--- src/rtl/if_prefetch_queue_if.sv ---
// Bundles the redirect, instruction-memory and decode-side signals of the prefetch queue.
// The master modport is the queue itself; the slave modport is its environment.
interface if_prefetch_queue_if #(
  parameter int unsigned DEPTH = 4
);
  localparam int unsigned CountW = $clog2(DEPTH) + 1;

  logic              redirect;
  logic [31:0]       redirect_pc;
  logic              imem_req;
  logic [31:0]       imem_addr;
  logic [31:0]       imem_rdata;
  logic              id_valid;
  logic              id_ready;
  logic [31:0]       id_ins;
  logic [31:0]       id_pc;
  logic [31:0]       id_pcp4;
  logic [CountW-1:0] count;

  modport master (
    input  redirect, redirect_pc, imem_rdata, id_ready,
    output imem_req, imem_addr, id_valid, id_ins, id_pc, id_pcp4, count
  );

  modport slave (
    output redirect, redirect_pc, imem_rdata, id_ready,
    input  imem_req, imem_addr, id_valid, id_ins, id_pc, id_pcp4, count
  );
endinterface

--- src/rtl/if_prefetch_queue.sv ---
// Instruction-fetch front end: owns the fetch PC, issues 1-cycle-latency memory reads and
// queues returned words with their PC for decode; redirects flush and restart fetch.
module if_prefetch_queue #(
  parameter int unsigned DEPTH    = 4,
  parameter logic [31:0] RESET_PC = 32'h0000_0080
) (
  input  logic                  clk,
  input  logic                  reset,
  if_prefetch_queue_if.master   bus
);

  localparam int unsigned PtrW   = $clog2(DEPTH);
  localparam int unsigned CountW = $clog2(DEPTH) + 1;
  localparam logic [CountW:0] DepthW = (CountW+1)'(DEPTH);

  logic [31:0]       fetch_pc_q, fetch_pc_d;
  logic [PtrW-1:0]   head_q, head_d;
  logic [PtrW-1:0]   tail_q, tail_d;
  logic [CountW-1:0] count_q, count_d;
  logic              inflight_q, inflight_d;
  logic              epoch_q, epoch_d;
  logic              req_epoch_q, req_epoch_d;
  logic [31:0]       req_addr_q, req_addr_d;
  logic [31:0]       fifo_ins_q [DEPTH];
  logic [31:0]       fifo_ins_d [DEPTH];
  logic [31:0]       fifo_pc_q  [DEPTH];
  logic [31:0]       fifo_pc_d  [DEPTH];

  logic [CountW:0] credit_used;
  logic            issue;
  logic            resp_ok;
  logic            push;
  logic            pop;
  logic            valid;

  // Credit counts the in-flight read so a response always has a free slot; pops are ignored.
  assign credit_used = {1'b0, count_q} + {{CountW{1'b0}}, inflight_q};
  assign issue       = !reset && !bus.redirect && (credit_used < DepthW);
  assign resp_ok     = inflight_q && (req_epoch_q == epoch_q);
  assign push        = resp_ok && !reset && !bus.redirect;
  assign valid       = !reset && (count_q != '0);
  assign pop         = valid && bus.id_ready;

  assign bus.imem_req  = issue;
  assign bus.imem_addr = fetch_pc_q;
  assign bus.id_valid  = valid;
  assign bus.id_ins    = fifo_ins_q[head_q];
  assign bus.id_pc     = fifo_pc_q[head_q];
  assign bus.id_pcp4   = fifo_pc_q[head_q] + 32'd4;
  assign bus.count     = count_q;

  always_comb begin
    fetch_pc_d  = fetch_pc_q;
    head_d      = head_q;
    tail_d      = tail_q;
    count_d     = count_q;
    inflight_d  = inflight_q;
    epoch_d     = epoch_q;
    req_epoch_d = req_epoch_q;
    req_addr_d  = req_addr_q;
    fifo_ins_d  = fifo_ins_q;
    fifo_pc_d   = fifo_pc_q;

    if (reset) begin
      fetch_pc_d = RESET_PC;
      head_d     = '0;
      tail_d     = '0;
      count_d    = '0;
      inflight_d = 1'b0;
      epoch_d    = 1'b0;
    end else if (bus.redirect) begin
      // Toggling the epoch orphans any read still returning after the flush.
      fetch_pc_d = {bus.redirect_pc[31:2], 2'b00};
      head_d     = '0;
      tail_d     = '0;
      count_d    = '0;
      inflight_d = 1'b0;
      epoch_d    = ~epoch_q;
    end else begin
      if (push) begin
        fifo_ins_d[tail_q] = bus.imem_rdata;
        fifo_pc_d[tail_q]  = req_addr_q;
        tail_d             = tail_q + PtrW'(1);
      end
      if (pop) begin
        head_d = head_q + PtrW'(1);
      end
      unique case ({push, pop})
        2'b10:   count_d = count_q + CountW'(1);
        2'b01:   count_d = count_q - CountW'(1);
        default: count_d = count_q;
      endcase
      inflight_d = issue;
      if (issue) begin
        fetch_pc_d  = fetch_pc_q + 32'd4;
        req_epoch_d = epoch_q;
        req_addr_d  = fetch_pc_q;
      end
    end
  end

  always_ff @(posedge clk) begin
    fetch_pc_q  <= fetch_pc_d;
    head_q      <= head_d;
    tail_q      <= tail_d;
    count_q     <= count_d;
    inflight_q  <= inflight_d;
    epoch_q     <= epoch_d;
    req_epoch_q <= req_epoch_d;
    req_addr_q  <= req_addr_d;
  end

  // Storage carries no reset; occupancy alone decides which entries are meaningful.
  always_ff @(posedge clk) begin
    fifo_ins_q <= fifo_ins_d;
    fifo_pc_q  <= fifo_pc_d;
  end

endmodule
--- src/flat_wrapper.sv ---
// flat-port wrapper written by rule: the top's interface ports become plain ports
module if_prefetch_queue_flat 
#(
  parameter int unsigned DEPTH    = 4,
  parameter logic [31:0] RESET_PC = 32'h0000_0080
)
  (clk, reset, bus_redirect, bus_redirect_pc, bus_imem_rdata, bus_id_ready, bus_imem_req, bus_imem_addr, bus_id_valid, bus_id_ins, bus_id_pc, bus_id_pcp4, bus_count);
  if_prefetch_queue_if #(.DEPTH(DEPTH)) bus_i ();
  input  logic clk;
  input  logic reset;
  input wire logic [$bits(bus_i.redirect)-1:0] bus_redirect;
  input wire logic [$bits(bus_i.redirect_pc)-1:0] bus_redirect_pc;
  input wire logic [$bits(bus_i.imem_rdata)-1:0] bus_imem_rdata;
  input wire logic [$bits(bus_i.id_ready)-1:0] bus_id_ready;
  output wire logic [$bits(bus_i.imem_req)-1:0] bus_imem_req;
  output wire logic [$bits(bus_i.imem_addr)-1:0] bus_imem_addr;
  output wire logic [$bits(bus_i.id_valid)-1:0] bus_id_valid;
  output wire logic [$bits(bus_i.id_ins)-1:0] bus_id_ins;
  output wire logic [$bits(bus_i.id_pc)-1:0] bus_id_pc;
  output wire logic [$bits(bus_i.id_pcp4)-1:0] bus_id_pcp4;
  output wire logic [$bits(bus_i.count)-1:0] bus_count;
  assign bus_i.redirect = bus_redirect;
  assign bus_i.redirect_pc = bus_redirect_pc;
  assign bus_i.imem_rdata = bus_imem_rdata;
  assign bus_i.id_ready = bus_id_ready;
  assign bus_imem_req = bus_i.imem_req;
  assign bus_imem_addr = bus_i.imem_addr;
  assign bus_id_valid = bus_i.id_valid;
  assign bus_id_ins = bus_i.id_ins;
  assign bus_id_pc = bus_i.id_pc;
  assign bus_id_pcp4 = bus_i.id_pcp4;
  assign bus_count = bus_i.count;
  if_prefetch_queue #(.DEPTH(DEPTH), .RESET_PC(RESET_PC)) u_core (.clk(clk), .reset(reset), .bus(bus_i));
endmodule
--- config.mk ---
export PLATFORM = ihp-sg13g2
export DESIGN_NAME = if_prefetch_queue_flat
export DESIGN_NICKNAME = d
export VERILOG_FILES = /design/src/rtl/if_prefetch_queue_if.sv /design/src/rtl/if_prefetch_queue.sv /design/src/flat_wrapper.sv
export SDC_FILE = /design/constraint.sdc
export NUM_CORES = 1
export LEC_CHECK = 0
export BUFFER_PORTS_ARGS = -buffer_cell sg13g2_buf_1
export CELL_PAD_IN_SITES_DETAIL_PLACEMENT = 0
export CELL_PAD_IN_SITES_GLOBAL_PLACEMENT = 1
export CORE_MARGIN = 35
export CORE_UTILIZATION = 30
export CTS_CLUSTER_DIAMETER = 60
export DETAILED_ROUTE_END_ITERATION = 8
export GPL_ROUTABILITY_DRIVEN = 0
export PLACE_DENSITY_LB_ADDON = 0.3
export SYNTH_ARGS = -nofsm -noshare
export SYNTH_HDL_FRONTEND = slang
export SYNTH_SLANG_ARGS = --single-unit
--- constraint.sdc ---
create_clock -name clk -period 2.8 [get_ports clk]
set_input_delay 0.28 -clock clk [delete_from_list [all_inputs] [get_ports clk]]
set_output_delay 0.28 -clock clk [all_outputs]
set_load 0.02 [all_outputs]
# == Word level (Yosys, flattened, before mapping) ==
# Cells that the tools add are included.
# op_classes
n_eq_ne,3
n_addsub,7
n_mux,13
n_reduce_logical,16
n_lt_le_gt_ge,4
bitwise_logic,5
# op_table
operator,n
$bwmux W128,2
$mux W32,7
$bmux W32 S2,2
$add A32 B3 Y32 const B,2
$demux W32 S2,1
$logic_and A1 B1 Y1,8
$ge A3 B3 Y1 const B,2
$not A2 Y3,2
$pmux W3 S2,1
$reduce_and A3 Y1,2
$add A2 B1 Y2 const B,2
$add A3 B1 Y4,1
$lt A4 B3 Y1 const B,1
$reduce_bool A2 Y1,2
$add A3 B1 Y3 const B,1
$lt A3 B1 Y1 const B,1
$not A1 Y1,3
$reduce_bool A3 Y1,1
$sub A3 B1 Y3 const B,1
$eq A2 B1 Y1 const B,1
$eq A2 B2 Y1 const B,1
$logic_not A1 Y1,2
$reduce_or A2 Y1,1
$eq A1 B1 Y1,1
# totals
wordCells,65
out_inout_bits,133
in_bits,68
register_bits,330

# == Depth between registers and ports, before layout ==
# Gate-level depths: netlist of the first run.
# logic_depth
word_depth,6
mapped_depth,10

# == Worst setup path after synthesis of the first run ==
# No wires, ideal clock.
# synth_path
path_kind,reg2out
start,register u_core.head_q[0]
end,output port bus_id_pcp4[24]
path_stages_with_launch,9
arrival_time_ns,1.507
path_slack_ns,1.013
cell_sequence,dfrbpq_1 buf_16 buf_16 mux4_1 nand4_1 nor4_2 buf_8 nand3_1 xnor2_1
# synth_via
elab_chain_cells,5
# synth_lines
item,line_no,text
start: declaration,if_prefetch_queue.sv:17,"logic [PtrW-1:0] head_q, head_d;"
start signal: assignment,if_prefetch_queue.sv:104,head_q <= head_d;
$not A2 Y3,--,
$bmux W32 S2,--,
$mux W32 (2 in a row),--,
via bus_id_pc[11],flat_wrapper.sv:19,output wire logic [$bits(bus_i.id_pc)-1:0] bus_id_pc;
$add A32 B3 Y32,if_prefetch_queue.sv:49,assign bus.id_pcp4 = fifo_pc_q[head_q] + 32'd4;
end: declaration,flat_wrapper.sv:20,output wire logic [$bits(bus_i.id_pcp4)-1:0] bus_id_pcp4;
# The timed path passes the listed nets, and every way through them passes these cells. The select of a mux whose other input is x is not followed.

# == Final worst setup path of the first run ==
# layout_path
start,register u_core.head_q[0]
end,output port bus_id_pcp4[31]
# layout_via
elab_chain_cells,5
# layout_lines
item,line_no
$not A2 Y3 (not written as such),if_prefetch_queue.sv:49
$bmux W32 S2,if_prefetch_queue.sv:49
$mux W32 (not written as such) (2 in a row),if_prefetch_queue.sv:49
$add A32 B3 Y32,if_prefetch_queue.sv:49
# No other way between the ends. The select of a mux whose other input is x is not followed.

==> results of run 1 <==
-- power by group through the flow --
stage	logic (mW)	clock network, mW	registers, mW
after floorplan	0.877	0	6.80
after global placement	1.33	0	6.86
after detailed placement	1.33	0	6.86
after CTS	1.34	4.82	6.81
after global routing	1.44	5.00	6.84
final	1.30	4.76	6.81
-- layer usage --
layer   routed length, um  track usage [%]
Metal4                345                0
Metal5                  0                0
Metal3              29100             9.88
Metal2              28300             11.9
-- metrics by stage --
step	utilization, %	total power, mW	hold slack, ps	cells	setup slack, ps
after floorplan	-	7.68	262	1416	1010
after global placement	34.8	8.19	278	1614	364
after detailed placement	34.8	8.19	284	1614	344
after CTS	38.1	13.0	116	1695	69.9
after global routing	38.1	13.3	112	1698	6.59
final	38.1	12.9	167	1698	239
-- synthesized netlist by cell type, drive strengths merged, types with 6 or more instances --
cell type	n
and3	8
and2	10
nand3	28
nor4	8
a221oi	6
mux4	62
xor2	9
nor2	33
a22oi	14
a21oi	29
mux2	271
buf	92
nand4	22
o21ai	28
nor3	15
inv	24
a21o	7
and4	8
nand2	56
dfrbpq	318
xnor2	28
-- cell type report --
cell class	count	area (um^2)	share of cell area [%]
Multi-Input combinational cell	658	10500	31.2
Clock inverter	15	107	0.317
Tie cell	324	2350	6.96
Clock buffer	65	2820	8.34
Inverter	24	131	0.387
Timing Repair Buffer	294	2270	6.71
Sequential cell	318	15600	46.1
-- repair_timing --
action,CTS,global route
hold buffers,0,0
endpoints found under the setup margin,2,10
setup buffers,1,3
pin swaps,1,2
-- worst max-delay path, stage by stage, from the launching register on --
cell,delay [ps]
sg13g2_dfrbpq_1,210
sg13g2_buf_2,190
sg13g2_buf_4,210
sg13g2_buf_1,210
sg13g2_buf_2,270
sg13g2_mux4_1,280
sg13g2_nand3_1,140
sg13g2_nor4_1,200
sg13g2_xor2_1,150
sg13g2_buf_1,140
-- cells by family (layout without fill, tap and decap cells) --
family	count (synthesis)	in the layout	synth area share, %
AO/OA/AOI/OAI	84	84	3.11
XOR/XNOR	37	37	1.98
buffers and inverters	116	398	3.73
flip-flops	318	318	57.4
multiplexers	333	333	26.8
other	2	324	0.0535
AND/OR/NAND/NOR	204	204	6.86
-- final timing paths --
path                                     from                               endpoint  slack, ps  cells past startpoint
min reg2reg    u_core.fifo_pc_q[56]$_DFFE_PP_         u_core.fifo_pc_q[56]$_DFFE_PP_        280                      2
max             u_core.head_q[0]$_SDFFE_PP0P_                        bus_id_pcp4[31]        240                      9
min                       bus_redirect_pc[22]  u_core.bus.imem_addr[22]$_SDFFE_PP0P_        170                      3
max reg2reg  u_core.bus.count[0]$_SDFFE_PP0P_        u_core.req_addr_q[20]$_DFFE_PP_        860                      8
-- sequential cells by signal (all words and copies together) (netlist names), 2 cells and up --
register	cells
u_core.fifo_ins_q	128
u_core.head_q	2
u_core.tail_q	2
u_core.bus.imem_addr	30
u_core.fifo_pc_q	120
u_core.bus.count	3
u_core.req_addr_q	30
==> impl.org, run 1 <==
** Outcome
- The flow ran to the end, and the final reports show no timing, DRC or antenna violations.

** Floorplan
- Die Span Y :: 371 um
- Tap cells :: 0
- For this configuration, the core starts out at a cell density of 30.6%.
- Die X-Extent :: between 300 and 400 um
- After floorplanning, the core was divided into 78 placement rows.
- Die Outline Area :: ~140,000 um^2
- ~200 I/O pins were placed.
- Placeable core region :: 88,600 um^2

** Timing
- Total Neg Setup Slack :: 0 ps
- Unrepaired setup endpoints after global routing :: no
- Slew at the pin closest to its max-slew limit :: 492 ps
- Pins over their slew limit :: 0
- The clock arrives with 7.71 ps of skew.
- The max-fanout violation count is 0.
- Slew HR :: 80.4%
- Final critical-path share of the clock period :: 91.5%
- The worst path in the final design needs a cycle of around 2600 ps, including I/O delays and setup.
- Setup violations remaining at the end of the flow were counted as 0.
- Highest achievable clock rate :: 0.390 GHz
- Final hold vios :: 0

** Pwr
- Fraction of power consumed by combinational cells :: 10.1%
- Per report_power, the clock group accounts for 37.0% of the total.
- In this run the static leakage power is approximately 3600 nW.
- For this design the total switching power over the nets is around 2.4 mW.
- IR drop worst, VDD :: 7.04 mV
- Cell internal pwr :: approximately 10 mW
- Registers are responsible for 52.9% of the overall power.
- Net switching fraction of the power :: 18.7%
- Pwr per Cell Area :: ~380 nW/um^2

** Worst setup path
- Data arrives at the worst endpoint at 2280 ps.
- Endpoint required time on the critical path :: 2520 ps
- Critical path endpoint category :: output port
- Kind of start point of the critical path :: flip-flop
- The critical path in this run is classified as reg -> out.
- Of all nets on the critical path, the largest fanout is 8.

** Finish
- Number of antenna cells inserted :: 0
- Summing all non-filler instances in the final layout gives an area of 33,800 um^2.
- Count of filler cells inserted in the layout :: 5,376
- The library cells used most frequently in the layout, excluding fill and tap cells, are sg13g2_dfrbpq_1, sg13g2_tiehi, sg13g2_mux2_1, sg13g2_buf_1, sg13g2_mux4_1.
- Share of layout cells above drive strength 1 :: between 5 and 6%
- Post-synthesis to final-layout area growth :: 24.5%
- Nets :: 1,744

** CTS
- Worst skew pair latency :: about 280 ps
- Root cell of the clock tree :: sg13g2_buf_16
- Total number of clock tree sinks :: 318
- TritonCTS created 56 clock buffers.
- CTS tree :: built
- The H-tree generated during clock tree synthesis spans 3 levels.
- No sink is reached through more buffers than the 3 on the longest clock path.
- Post-cts sizing count :: 0
- Clock transition time at the flip-flop clock pins of the worst setup and hold paths :: 20 ps

** Job
- The tool flagged a number of max-cap violations equal to 0.

** Synthesis
- Averaged over all synthesized cells, the footprint is approximately 25 um^2.
- The most used flip-flop cell after synthesis is sg13g2_dfrbpq_1.
- Summed over all instances, the cell type with the most area after synthesis is sg13g2_dfrbpq_1.
- Top cell type's share of synthesized area :: 57.4%
- The cell area that synthesis handed to floorplanning was roughly 27,000 um^2.
- Synthesis inferred 318 register bits.
- Ys Warns :: 1
- By area the synthesized netlist is led by sg13g2_dfrbpq_1, sg13g2_mux2_1, sg13g2_mux4_1.
- The cell count after synthesis came out at 1,094.
- Number of distinct library cells after synthesis :: 34
- Sequential area share after synthesis :: 57.4%

** Global route
- The number of global-route vias before repair is 10.7k.
- The first global-routing pass estimated approximately 84 mm of wire.
- Gr usage total :: 5.41%
- Pin count of the biggest net entering global routing :: 9
- Number of antenna violations at the first check in global routing :: 0
- For this run the aggregate overflow at the end of global routing stands at 0.

** Placement
- Placed standard-cell area :: a little over 30,000 um^2
- During placement, the flow inserted port buffers numbering approximately 190.
- After legalization and detailed placement, the total HPWL measured 45.1 mm.

** Route
- The detail route stage leaves a number of antenna-violating nets equal to 0.
- After detailed routing, the average wire length per cell comes to between 30 and 40 um.
- WL final :: between 50 and 60 mm
- DR iter-0 viols :: 343
- The routed layout has 9,611 vias.
- Remaining routing DRC violations :: 0
- The first detailed-routing pass ran for 4 iterations.
- Number of vias per cell :: 5.66

** Worst hold path
- The worst hold path belongs to the class in -> reg.
(Power assumes the default switching activity.)
==> inputs of run 2 (changes only) <==
--- a/config.mk
+++ b/config.mk
@@ -13,7 +13,7 @@
 export CTS_CLUSTER_DIAMETER = 60
 export DETAILED_ROUTE_END_ITERATION = 8
 export GPL_ROUTABILITY_DRIVEN = 0
-export PLACE_DENSITY_LB_ADDON = 0.3
+export PLACE_DENSITY = 0.52
 export SYNTH_ARGS = -nofsm -noshare
 export SYNTH_HDL_FRONTEND = slang
 export SYNTH_SLANG_ARGS = --single-unit
==> run 2 against run 1 <==
Total power is 4.7% higher. Maximum frequency is 2.8% higher. Register-to-register slack better by 140 ps. Non-clock buffer count is 19 higher. Hold slack about the same. Die area unchanged. Global-route usage grew 0.29 points. Cell area rose by 2.1%. First-iteration DRC count is 4.4% higher. Routed wire length increased by 5.3%. Clock skew shrank 1.1 ps. Largest power group unchanged.
==> impl.org, run 2 (same netlist as run 1, synthesis figures left out) <==
** Finish
- The footprint of the multi-input gates was 10,500 um^2 (about the same).
- Utilization after layout :: 38.9% (+0.78 points)
- Share of layout cells above drive strength 1 :: 6.77% (+1.1 points)
- Reg area :: 15,600 um^2 (about the same)
- Count of placed standard cells in the final layout, fillers left out :: 1,742 (+2.6%)
- Leaving out fill and tap cells, the most frequent cells in the layout are sg13g2_tiehi, sg13g2_dfrbpq_1, sg13g2_buf_1.
- The number of nets in the layout came to 1,768 (+1.4%).
- Leaving out fill and tap cells, the most frequent cell in the layout is sg13g2_tiehi.
- From synthesis to final layout, the design area changed by 27.1%.
- Final cell area excluding filler cells :: 34,500 um^2 (+2.1%)
- The number of diodes added for antenna fixing is 0 (unchanged).
- Register containing the most flip-flops in the final layout :: u_core.fifo_ins_q
- The largest registers in the layout are u_core.fifo_ins_q x128, u_core.fifo_pc_q x120.
- Count of filler cells inserted in the layout :: 5,384 (+0.15%)
- Flip-flop count of the largest register after layout :: 128 (unchanged)

** Route
- The highest metal layer carrying signal wires in the routed design is Metal5.
- Wire length on Metal4 :: 571 um (+66%)
- The starting DRC count in detailed routing came to 358 (+4.4%).
- Wire length on Metal3 :: 30.5 mm (+4.8%)
- Remaining routing DRC violations :: 0 (unchanged)
- The final antenna-violating net count is 0 (unchanged).
- The total routed wirelength came to 60.8 mm (+5.3%).
- The mean routed wirelength per cell was 34.9 um (+2.7%).
- The first-pass detailed-route iteration total came to 4 (unchanged).
- Vias :: 9,693 (+0.85%)
- The post-detailed-route via-to-cell ratio is 5.56 (-1.7%).
- The wire length on Metal2 was 29.8 mm (+5.1%).

** Floorplan
- Die Span Y :: 371 um (unchanged)
- The core region area came to 88,600 um^2 (unchanged).
- Die X-Extent :: 371 um (unchanged)
- The number of well-tap cells placed came to 0 (unchanged).
- The floorplan die area is 137,000 um^2 (unchanged).
- The starting density of the core is 30.6% (unchanged).
- Total I/O pin count :: 201 (unchanged)
- Row count :: 78 (unchanged)

** Timing
- The pin slew with the least headroom to its limit came to 445 ps (-47.5 ps).
- Highest achievable clock rate :: 0.401 GHz (+2.8%)
- Pins over their fanout limit :: 0 (unchanged)
- The final number of hold-violating endpoints is 0 (unchanged).
- The normalized max-slew margin was 82.3% (+1.9 points).
- Worst Clk Skew :: 6.66 ps (-1.05 ps)
- Final worst path period need :: 2490 ps (-68.8 ps)
- The count of final max-slew check failures came to 0 (unchanged).
- The final setup violation count is 0 (unchanged).
- Final critical-path share of the clock period :: 89.0% (-2.5 points)
- Total Neg Setup Slack :: 0 ps (unchanged)
- Unrepaired setup endpoints after global routing :: no
- Least setup slack across all paths after layout :: 307 ps (+68.8 ps)

** Placement
- Placed standard-cell area :: 30,900 um^2 (+0.40%)
- Placement-stage worst setup slack :: 259 ps (-85.3 ps)
- Placed cell count :: 1,626 (+0.74%)
- The count of buffers inserted at the top-level ports is 192 (unchanged).
- The detailed placer's ending HPWL was 47.3 mm (+5.0%).

** Pwr
- The power density relative to cell area is 391 nW/um^2 (+2.6%).
- Clock network power share :: 39.8% (+2.8 points)
- The net switching power of the design is 2.55 mW (+5.9%).
- Cell internal pwr :: 10.9 mW (+4.4%)
- The part of the total power dissipated in sequential elements came to 50.6% (-2.3 points).
- IR drop worst, VDD :: 7.24 mV (+2.9%)
- The switching part of the total was 18.9% (+0.21 points).
- Leakage dissipation :: 3590 nW (-0.91%)
- The power share of the combinational group is 9.6% (-0.5 points).

** Global route
- The global routing usage summed across all routing layers is 5.71% (+0.29 points).
- Number of antenna violations at the first check in global routing :: 0 (unchanged)
- Via count of the first global-routing pass :: 11.0k (+2.5%)
- Grt ovf :: 0 (unchanged)
- The wire length of the first global-routing pass is 88.4 mm (+4.6%).
- Pin count of the biggest net entering global routing :: 9 (unchanged)

** Worst setup path
- Critical path endpoint category :: output port
- The biggest fanout along the worst timing path is 8 (unchanged).
- The worst setup path is launched from a flip-flop.
- The worst path required time is 2520 ps (about the same).
- The worst setup path is of the reg -> out kind.
- The critical path data arrival time is 2210 ps (-70 ps).

** CTS
- CTS placed an instance of sg13g2_buf_16 at the clock tree root.
- TritonCTS built the clock tree.
- Total clock buffers created by CTS :: 61 (+8.9%)
- Total number of clock tree sinks :: 318 (unchanged)
- Htree depth :: 3 (unchanged)
- Clock transition time at the flip-flop clock pins of the worst setup and hold paths :: 20 ps (about the same)
- Number of buffers inserted by hold repair at cts :: 0 (unchanged)
- The maximum buffer depth of the clock tree came to 3 (unchanged).
- The clock insertion delay at the later pin of the skew report came to 290 ps (about the same).

** Outcome
- The flow ran to the end, and the final reports show no timing, DRC or antenna violations.

** Worst hold path
- The worst hold path belongs to the class in -> reg.

** Job
- # Max-Cap Violations :: 0 (unchanged)
run 2: cell count changes in the layout (fill, tap and decap cells not counted):
cell	change
sg13g2_dfrbpq_2	+2
sg13g2_inv_4	+1
sg13g2_inv_2	+6
sg13g2_dfrbpq_1	-2
sg13g2_or4_2	+1
sg13g2_buf_16	+8
sg13g2_inv_1	+9
sg13g2_buf_4	-3
sg13g2_buf_8	+6
sg13g2_buf_1	+17
sg13g2_or4_1	-1
run 2: power groups by stage:
stage	clock network, mW	registers (mW)	logic, mW
floorplan	0	6.80	0.877
global placement	0	6.87	1.34
detailed placement	0	6.87	1.34
CTS	5.45	6.82	1.35
global route	5.64	6.85	1.44
finish	5.36	6.81	1.29
run 2: final cells by class:
type / instances / share of cell area [%]
clock buffer: 74 / 9.30
sequential: 318 / 45.2
inverter: 24 / 0.379
multi-input combinational: 658 / 30.5
clock inverter: 31 / 0.611
timing repair buffer: 313 / 7.15
tie: 324 / 6.82
run 2: through the flow:
stage          power [mW]  hold slack (ps)
2_1_floorplan        7.68              262
3_3_place_gp         8.21              281
3_5_place_dp         8.21              284
4_1_cts              13.6              112
5_1_grt              13.9              126
6_report             13.5              166
run 2: critical path: stages, from the launching register on:
cell             delay (ps)
sg13g2_dfrbpq_2         300
sg13g2_buf_8            160
sg13g2_buf_8            100
sg13g2_buf_2            130
sg13g2_mux4_1           270
sg13g2_and4_1           250
sg13g2_nand3_1          160
sg13g2_nor4_1           160
sg13g2_buf_2            150
sg13g2_xor2_1           110
sg13g2_buf_1            130
run 2: metal layers:
metal	GRT usage [%]	vias up
Metal1	-	5240
Metal5	0	-
Metal3	10.4	63
Metal4	0.0242	3
Metal2	12.5	4387
run 2: path summary, 6_finish.rpt:
path / cells past startpoint / start / slack, ps / endpoint
worst max-delay path: 10 / u_core.head_q[0]$_SDFFE_PP0P_ / 310 / bus_id_pcp4[31]
worst min-delay path: 3 / bus_redirect_pc[20] / 170 / u_core.bus.imem_addr[20]$_SDFFE_PP0P_
worst max register to register: 7 / u_core.epoch_q$_SDFFE_PP0P_ / 1000 / u_core.fifo_ins_q[69]$_DFFE_PP_
worst min register to register: 2 / u_core.fifo_pc_q[41]$_DFFE_PP_ / 290 / u_core.fifo_pc_q[41]$_DFFE_PP_
run 2: what timing repair did:
item / 4_1_cts / 5_1_grt
resized for setup: 1 / 3
setup buffers: 2 / 9
setup endpoints to repair: 12 / 1
pin swaps: 2 / 2
==> inputs of run 3 (changes only) <==
--- a/config.mk
+++ b/config.mk
@@ -5,15 +5,17 @@
 export SDC_FILE = /design/constraint.sdc
 export NUM_CORES = 1
 export LEC_CHECK = 0
+export ABC_AREA = 1
 export BUFFER_PORTS_ARGS = -buffer_cell sg13g2_buf_1
 export CELL_PAD_IN_SITES_DETAIL_PLACEMENT = 0
 export CELL_PAD_IN_SITES_GLOBAL_PLACEMENT = 1
 export CORE_MARGIN = 35
 export CORE_UTILIZATION = 30
 export CTS_CLUSTER_DIAMETER = 60
+export CTS_CLUSTER_SIZE = 8
 export DETAILED_ROUTE_END_ITERATION = 8
 export GPL_ROUTABILITY_DRIVEN = 0
-export PLACE_DENSITY = 0.52
+export PLACE_DENSITY = 0.55
 export SYNTH_ARGS = -nofsm -noshare
 export SYNTH_HDL_FRONTEND = slang
 export SYNTH_SLANG_ARGS = --single-unit
==> run 3 against run 2 <==
The run now ends with negative setup slack unresolved. Critical path depth up 13. Register-to-register slack worse by 660 ps. Routed wire length up 3.9%. Utilization up 0.88 points. Global-route usage up 0.21 points. Maximum frequency down 16%. Clock skew down 1.5 ps. Via count up 34%. Non-clock buffer count up 136. Sequential cell count unchanged. Largest power group unchanged.
==> impl.org, run 3 <==
** Worst setup path
- STA classifies the critical path endpoint as an output port.
- CP Class :: reg -> out
- Critical path data arrival time :: 2700 ps (+490 ps)
- The worst path required time is 2520 ps (about the same).
- The biggest fanout along the worst timing path was 7 (-1).
- Kind of start point of the critical path :: flip-flop

** Finish
- Flip-flop count of the largest register after layout :: 128 (unchanged)
- Biggest registers after layout :: u_core.fifo_ins_q x128, u_core.fifo_pc_q x120
- Utilization after layout :: 39.8% (+0.88 points)
- Counting flops per register, the top entry is u_core.fifo_ins_q.
- The total of fill cells in the finished design was 5,779 (+7.3%).
- Share of layout cells above drive strength 1 :: 7.33% (+0.55 points)
- The number of diodes added for antenna fixing was 0 (unchanged).
- Nets :: 2,540 (+44%)
- In the layout the commonest cells are sg13g2_nand2_1, sg13g2_buf_1, sg13g2_tiehi.
- Relative to the synthesized area, the layout overhead comes to 30.8%.
- Most common cell after layout, fill and taps aside :: sg13g2_nand2_1

** Floorplan
- Tap cells :: 0 (unchanged)
- The core region area came to 90,200 um^2 (+1.8%).
- Die Outline Area :: 139,000 um^2 (+0.87%)
- The top-level I/O count is 201 (unchanged).
- Die Span Y :: 372 um (+0.44%)
- Die X-Extent :: 372 um (+0.44%)
- The number of placement rows is 79 (+1.3%).
- The starting density of the core is 30.4% (-0.21 points).

** CTS
- The tree is rooted in a sg13g2_buf_16.
- CTS tree :: built
- Number of buffers inserted by hold repair at cts :: 0 (unchanged)
- The maximum buffer depth of the clock tree came to 3 (unchanged).
- Htree depth :: 3 (unchanged)
- Total number of clock tree sinks :: 318 (unchanged)
- Total clock buffers created by CTS :: 63 (+3.3%)
- Clock transition time at the flip-flop clock pins of the worst setup and hold paths :: 20 ps (about the same)
- Worst skew pair latency :: 290 ps (about the same)

** Timing
- The post-route minimum period came to 2980 ps (+486 ps).
- Post-Route Hold Slack :: 197 ps (+30.3 ps)
- The worst setup slack after layout is -179 ps (-486 ps).
- Highest achievable clock rate :: 0.336 GHz (-16%)
- Final critical-path share of the clock period :: 106% (+17 points)
- Pins over their fanout limit :: 0 (unchanged)
- Unrepaired setup endpoints after global routing :: yes
- The worst clock skew on the final layout is 5.18 ps (-1.48 ps).
- The count of final max-slew check failures came to 0 (unchanged).
- Slew at the pin closest to its max-slew limit :: 542 ps (+97.8 ps)
- The final setup violation count is 7 (+7).
- The sum of negative setup slack came to -771 ps (-771 ps).
- The final number of hold-violating endpoints came to 0 (unchanged).
- Slew HR :: 78.4% (-3.9 points)

** Synthesis
- Netlist Area Pre-Place :: 27,400 um^2 (+1.1%)
- Dominant synthesized flop cell :: sg13g2_dfrbpq_1
- Yosys instantiated no cell more often than sg13g2_nand2_1.
- The number of synthesized register bits was 318 (unchanged).
- The per-instance average area after synthesis was 15.5 um^2 (-37%).
- The total number of yosys warnings came to 1 (unchanged).
- Synthesized instance count :: 1,766 (+61%)
- Ranking of synthesized cells by instance count :: sg13g2_nand2_1, sg13g2_dfrbpq_1, sg13g2_o21ai_1
- Top cell type's share of synthesized area :: 56.8% (-0.61 points)
- The share of synthesized area occupied by flip-flops and latches is 56.8% (-0.61 points).
- The distinct cell type count of the synthesized netlist was 28 (-18%).
- Cell taking the most area after synthesis :: sg13g2_dfrbpq_1
- After synthesis, the cell types taking the most area are sg13g2_dfrbpq_1, sg13g2_nand2_1, sg13g2_o21ai_1.

** Pwr
- The power density relative to cell area is 375 nW/um^2 (-3.9%).
- Leakage dissipation :: 3550 nW (-1.1%)
- The worst vdd rail ir drop came to 7.41 mV (+2.3%).

** Route
- Vias :: 13.0k (+34%)
- The post-detailed-route via-to-cell ratio was 5.16 (-7.3%).
- Number of optimization iterations in the first detailed-route pass :: 4 (unchanged)
- Number of nets with antenna violations after routing :: 0 (unchanged)
- The starting DRC count in detailed routing is 390 (+8.9%).
- WL final :: 63.2 mm (+3.9%)
- The mean routed wirelength per cell came to 25.2 um (-28%).
- Remaining routing DRC violations :: 0 (unchanged)

** Global route
- The initial antenna violation count was 0 (unchanged).
- The number of global-route vias before repair was 14.0k (+28%).
- Wire length of the first global-routing pass :: 95.8 mm (+8.5%)
- Pin count of the biggest net entering global routing :: 9 (unchanged)
- Gr usage total :: 5.91% (+0.21 points)
- The global route total overflow came to 0 (unchanged).

** Outcome
- The flow ran to the end, but the final reports show violations.
- Failing checks :: negative setup slack

** Worst hold path
- In this run the worst hold path is classified as in -> reg.

** Job
- The total of max-cap violations is 0 (unchanged).

** Placement
- HPWL after detailed placement :: 50.4 mm (+6.5%)
- The worst slack at placement was -197 ps (-456 ps).
- Port-buffer cells :: 192 (unchanged)
[run 3: changes by cell type in the layout (fill, tap and decap cells not counted), sizes merged, moves of 51 or more]
cell and delta:
o21ai +221, a21oi +173, nand2 +357, buf +139
mux4 -62, nor2 +69, a22oi +51, inv +136
mux2 -270
[run 3: repair_timing]
| item | CTS | global route |
|---|---|---|
| setup buffers | 20 | 9 |
| gates resized for setup | 33 | 17 |
| pin swaps | 3 | 7 |
| setup endpoints to repair | 15 | 23 |
[run 3: worst paths after layout]
path | startpoint | end | slack, ps | cells past startpoint
worst min register to register | u_core.fifo_ins_q[96]$_DFFE_PP_ | u_core.fifo_ins_q[96]$_DFFE_PP_ | 280 | 2
worst min-delay path | bus_redirect_pc[2] | u_core.bus.imem_addr[2]$_SDFFE_PP0P_ | 200 | 3
worst max register to register | u_core.bus.imem_addr[3]$_SDFFE_PP0P_ | u_core.bus.imem_addr[29]$_SDFFE_PP0P_ | 340 | 16
worst max-delay path | u_core.head_q[0]$_SDFFE_PP0P_ | bus_id_pcp4[31] | -180 | 23
[run 3: where the power goes]
group / internal [mW] / switching (mW)
clock network: 3.86 / 1.68
logic: 0.402 / 0.816
registers: 6.58 / 0.118
total: 10.8 / 2.62
[run 3: metal layers]
| layer | vias up | routed length (um) | part of all wire, % | track usage (%) |
|---|---|---|---|---|
| Metal1 | 7197 | - | - | - |
| Metal2 | 5686 | 31600 | 50 | 12.9 |
| Metal3 | 67 | 31000 | 49 | 10.8 |
| Metal4 | 0 | 551 | 0.87 | 0.0695 |
| Metal5 | - | 0 | 0 | 0 |
[run 3: worst max-delay path, cell delays in order, from the launching register on]
cell and delay [ps]:
sg13g2_dfrbpq_2 240, sg13g2_buf_8 110, sg13g2_inv_8 20, sg13g2_nand2_2 30, sg13g2_nor2b_2 80, sg13g2_nor2_2 70, sg13g2_nand2_2 70, sg13g2_nor3_2 100
sg13g2_nand4_1 100, sg13g2_buf_2 110, sg13g2_nor3_2 90, sg13g2_nand4_1 110, sg13g2_buf_2 110, sg13g2_nor3_2 110, sg13g2_nand4_1 170, sg13g2_nor3_2 140
sg13g2_nand4_1 120, sg13g2_buf_4 120, sg13g2_nor3_2 100, sg13g2_buf_8 110, sg13g2_nand3_1 70, sg13g2_nand2_1 50, sg13g2_nand2_1 50, sg13g2_buf_2 100
[run 3: kinds of logic (layout without fill, tap and decap cells)]
family                    Yosys count  count (layout)  share of synthesized area [%]
buffers and inverters             294             717                           7.07
muxes                               1               1                         0.0662
AOI/OAI and AO/OA                 518             518                           17.6
other                               2             324                         0.0529
DFF                               318             318                           56.8
xor gates and xnor gates           27              27                           1.43
and+or+nand+nor                   606             606                           17.0
[run 3: cell type report]
cell class	instances	area [um^2]	area share [%]
repair buffers	449	3550	9.89
multi-input cells	1152	9940	27.7
tie cells	324	2350	6.55
clock buffers	77	3340	9.31
inverters	164	911	2.54
flip-flops and latches	318	15600	43.4
clock inverters	27	209	0.582
[run 3: metrics by stage]
step	total power, mW	area (um^2)	instances
2_1_floorplan	7.46	29800	2088
3_3_place_gp	7.98	32000	2389
3_5_place_dp	7.99	32000	2389
4_1_cts	13.6	35800	2506
5_1_grt	13.9	35900	2511
6_report	13.5	35900	2511
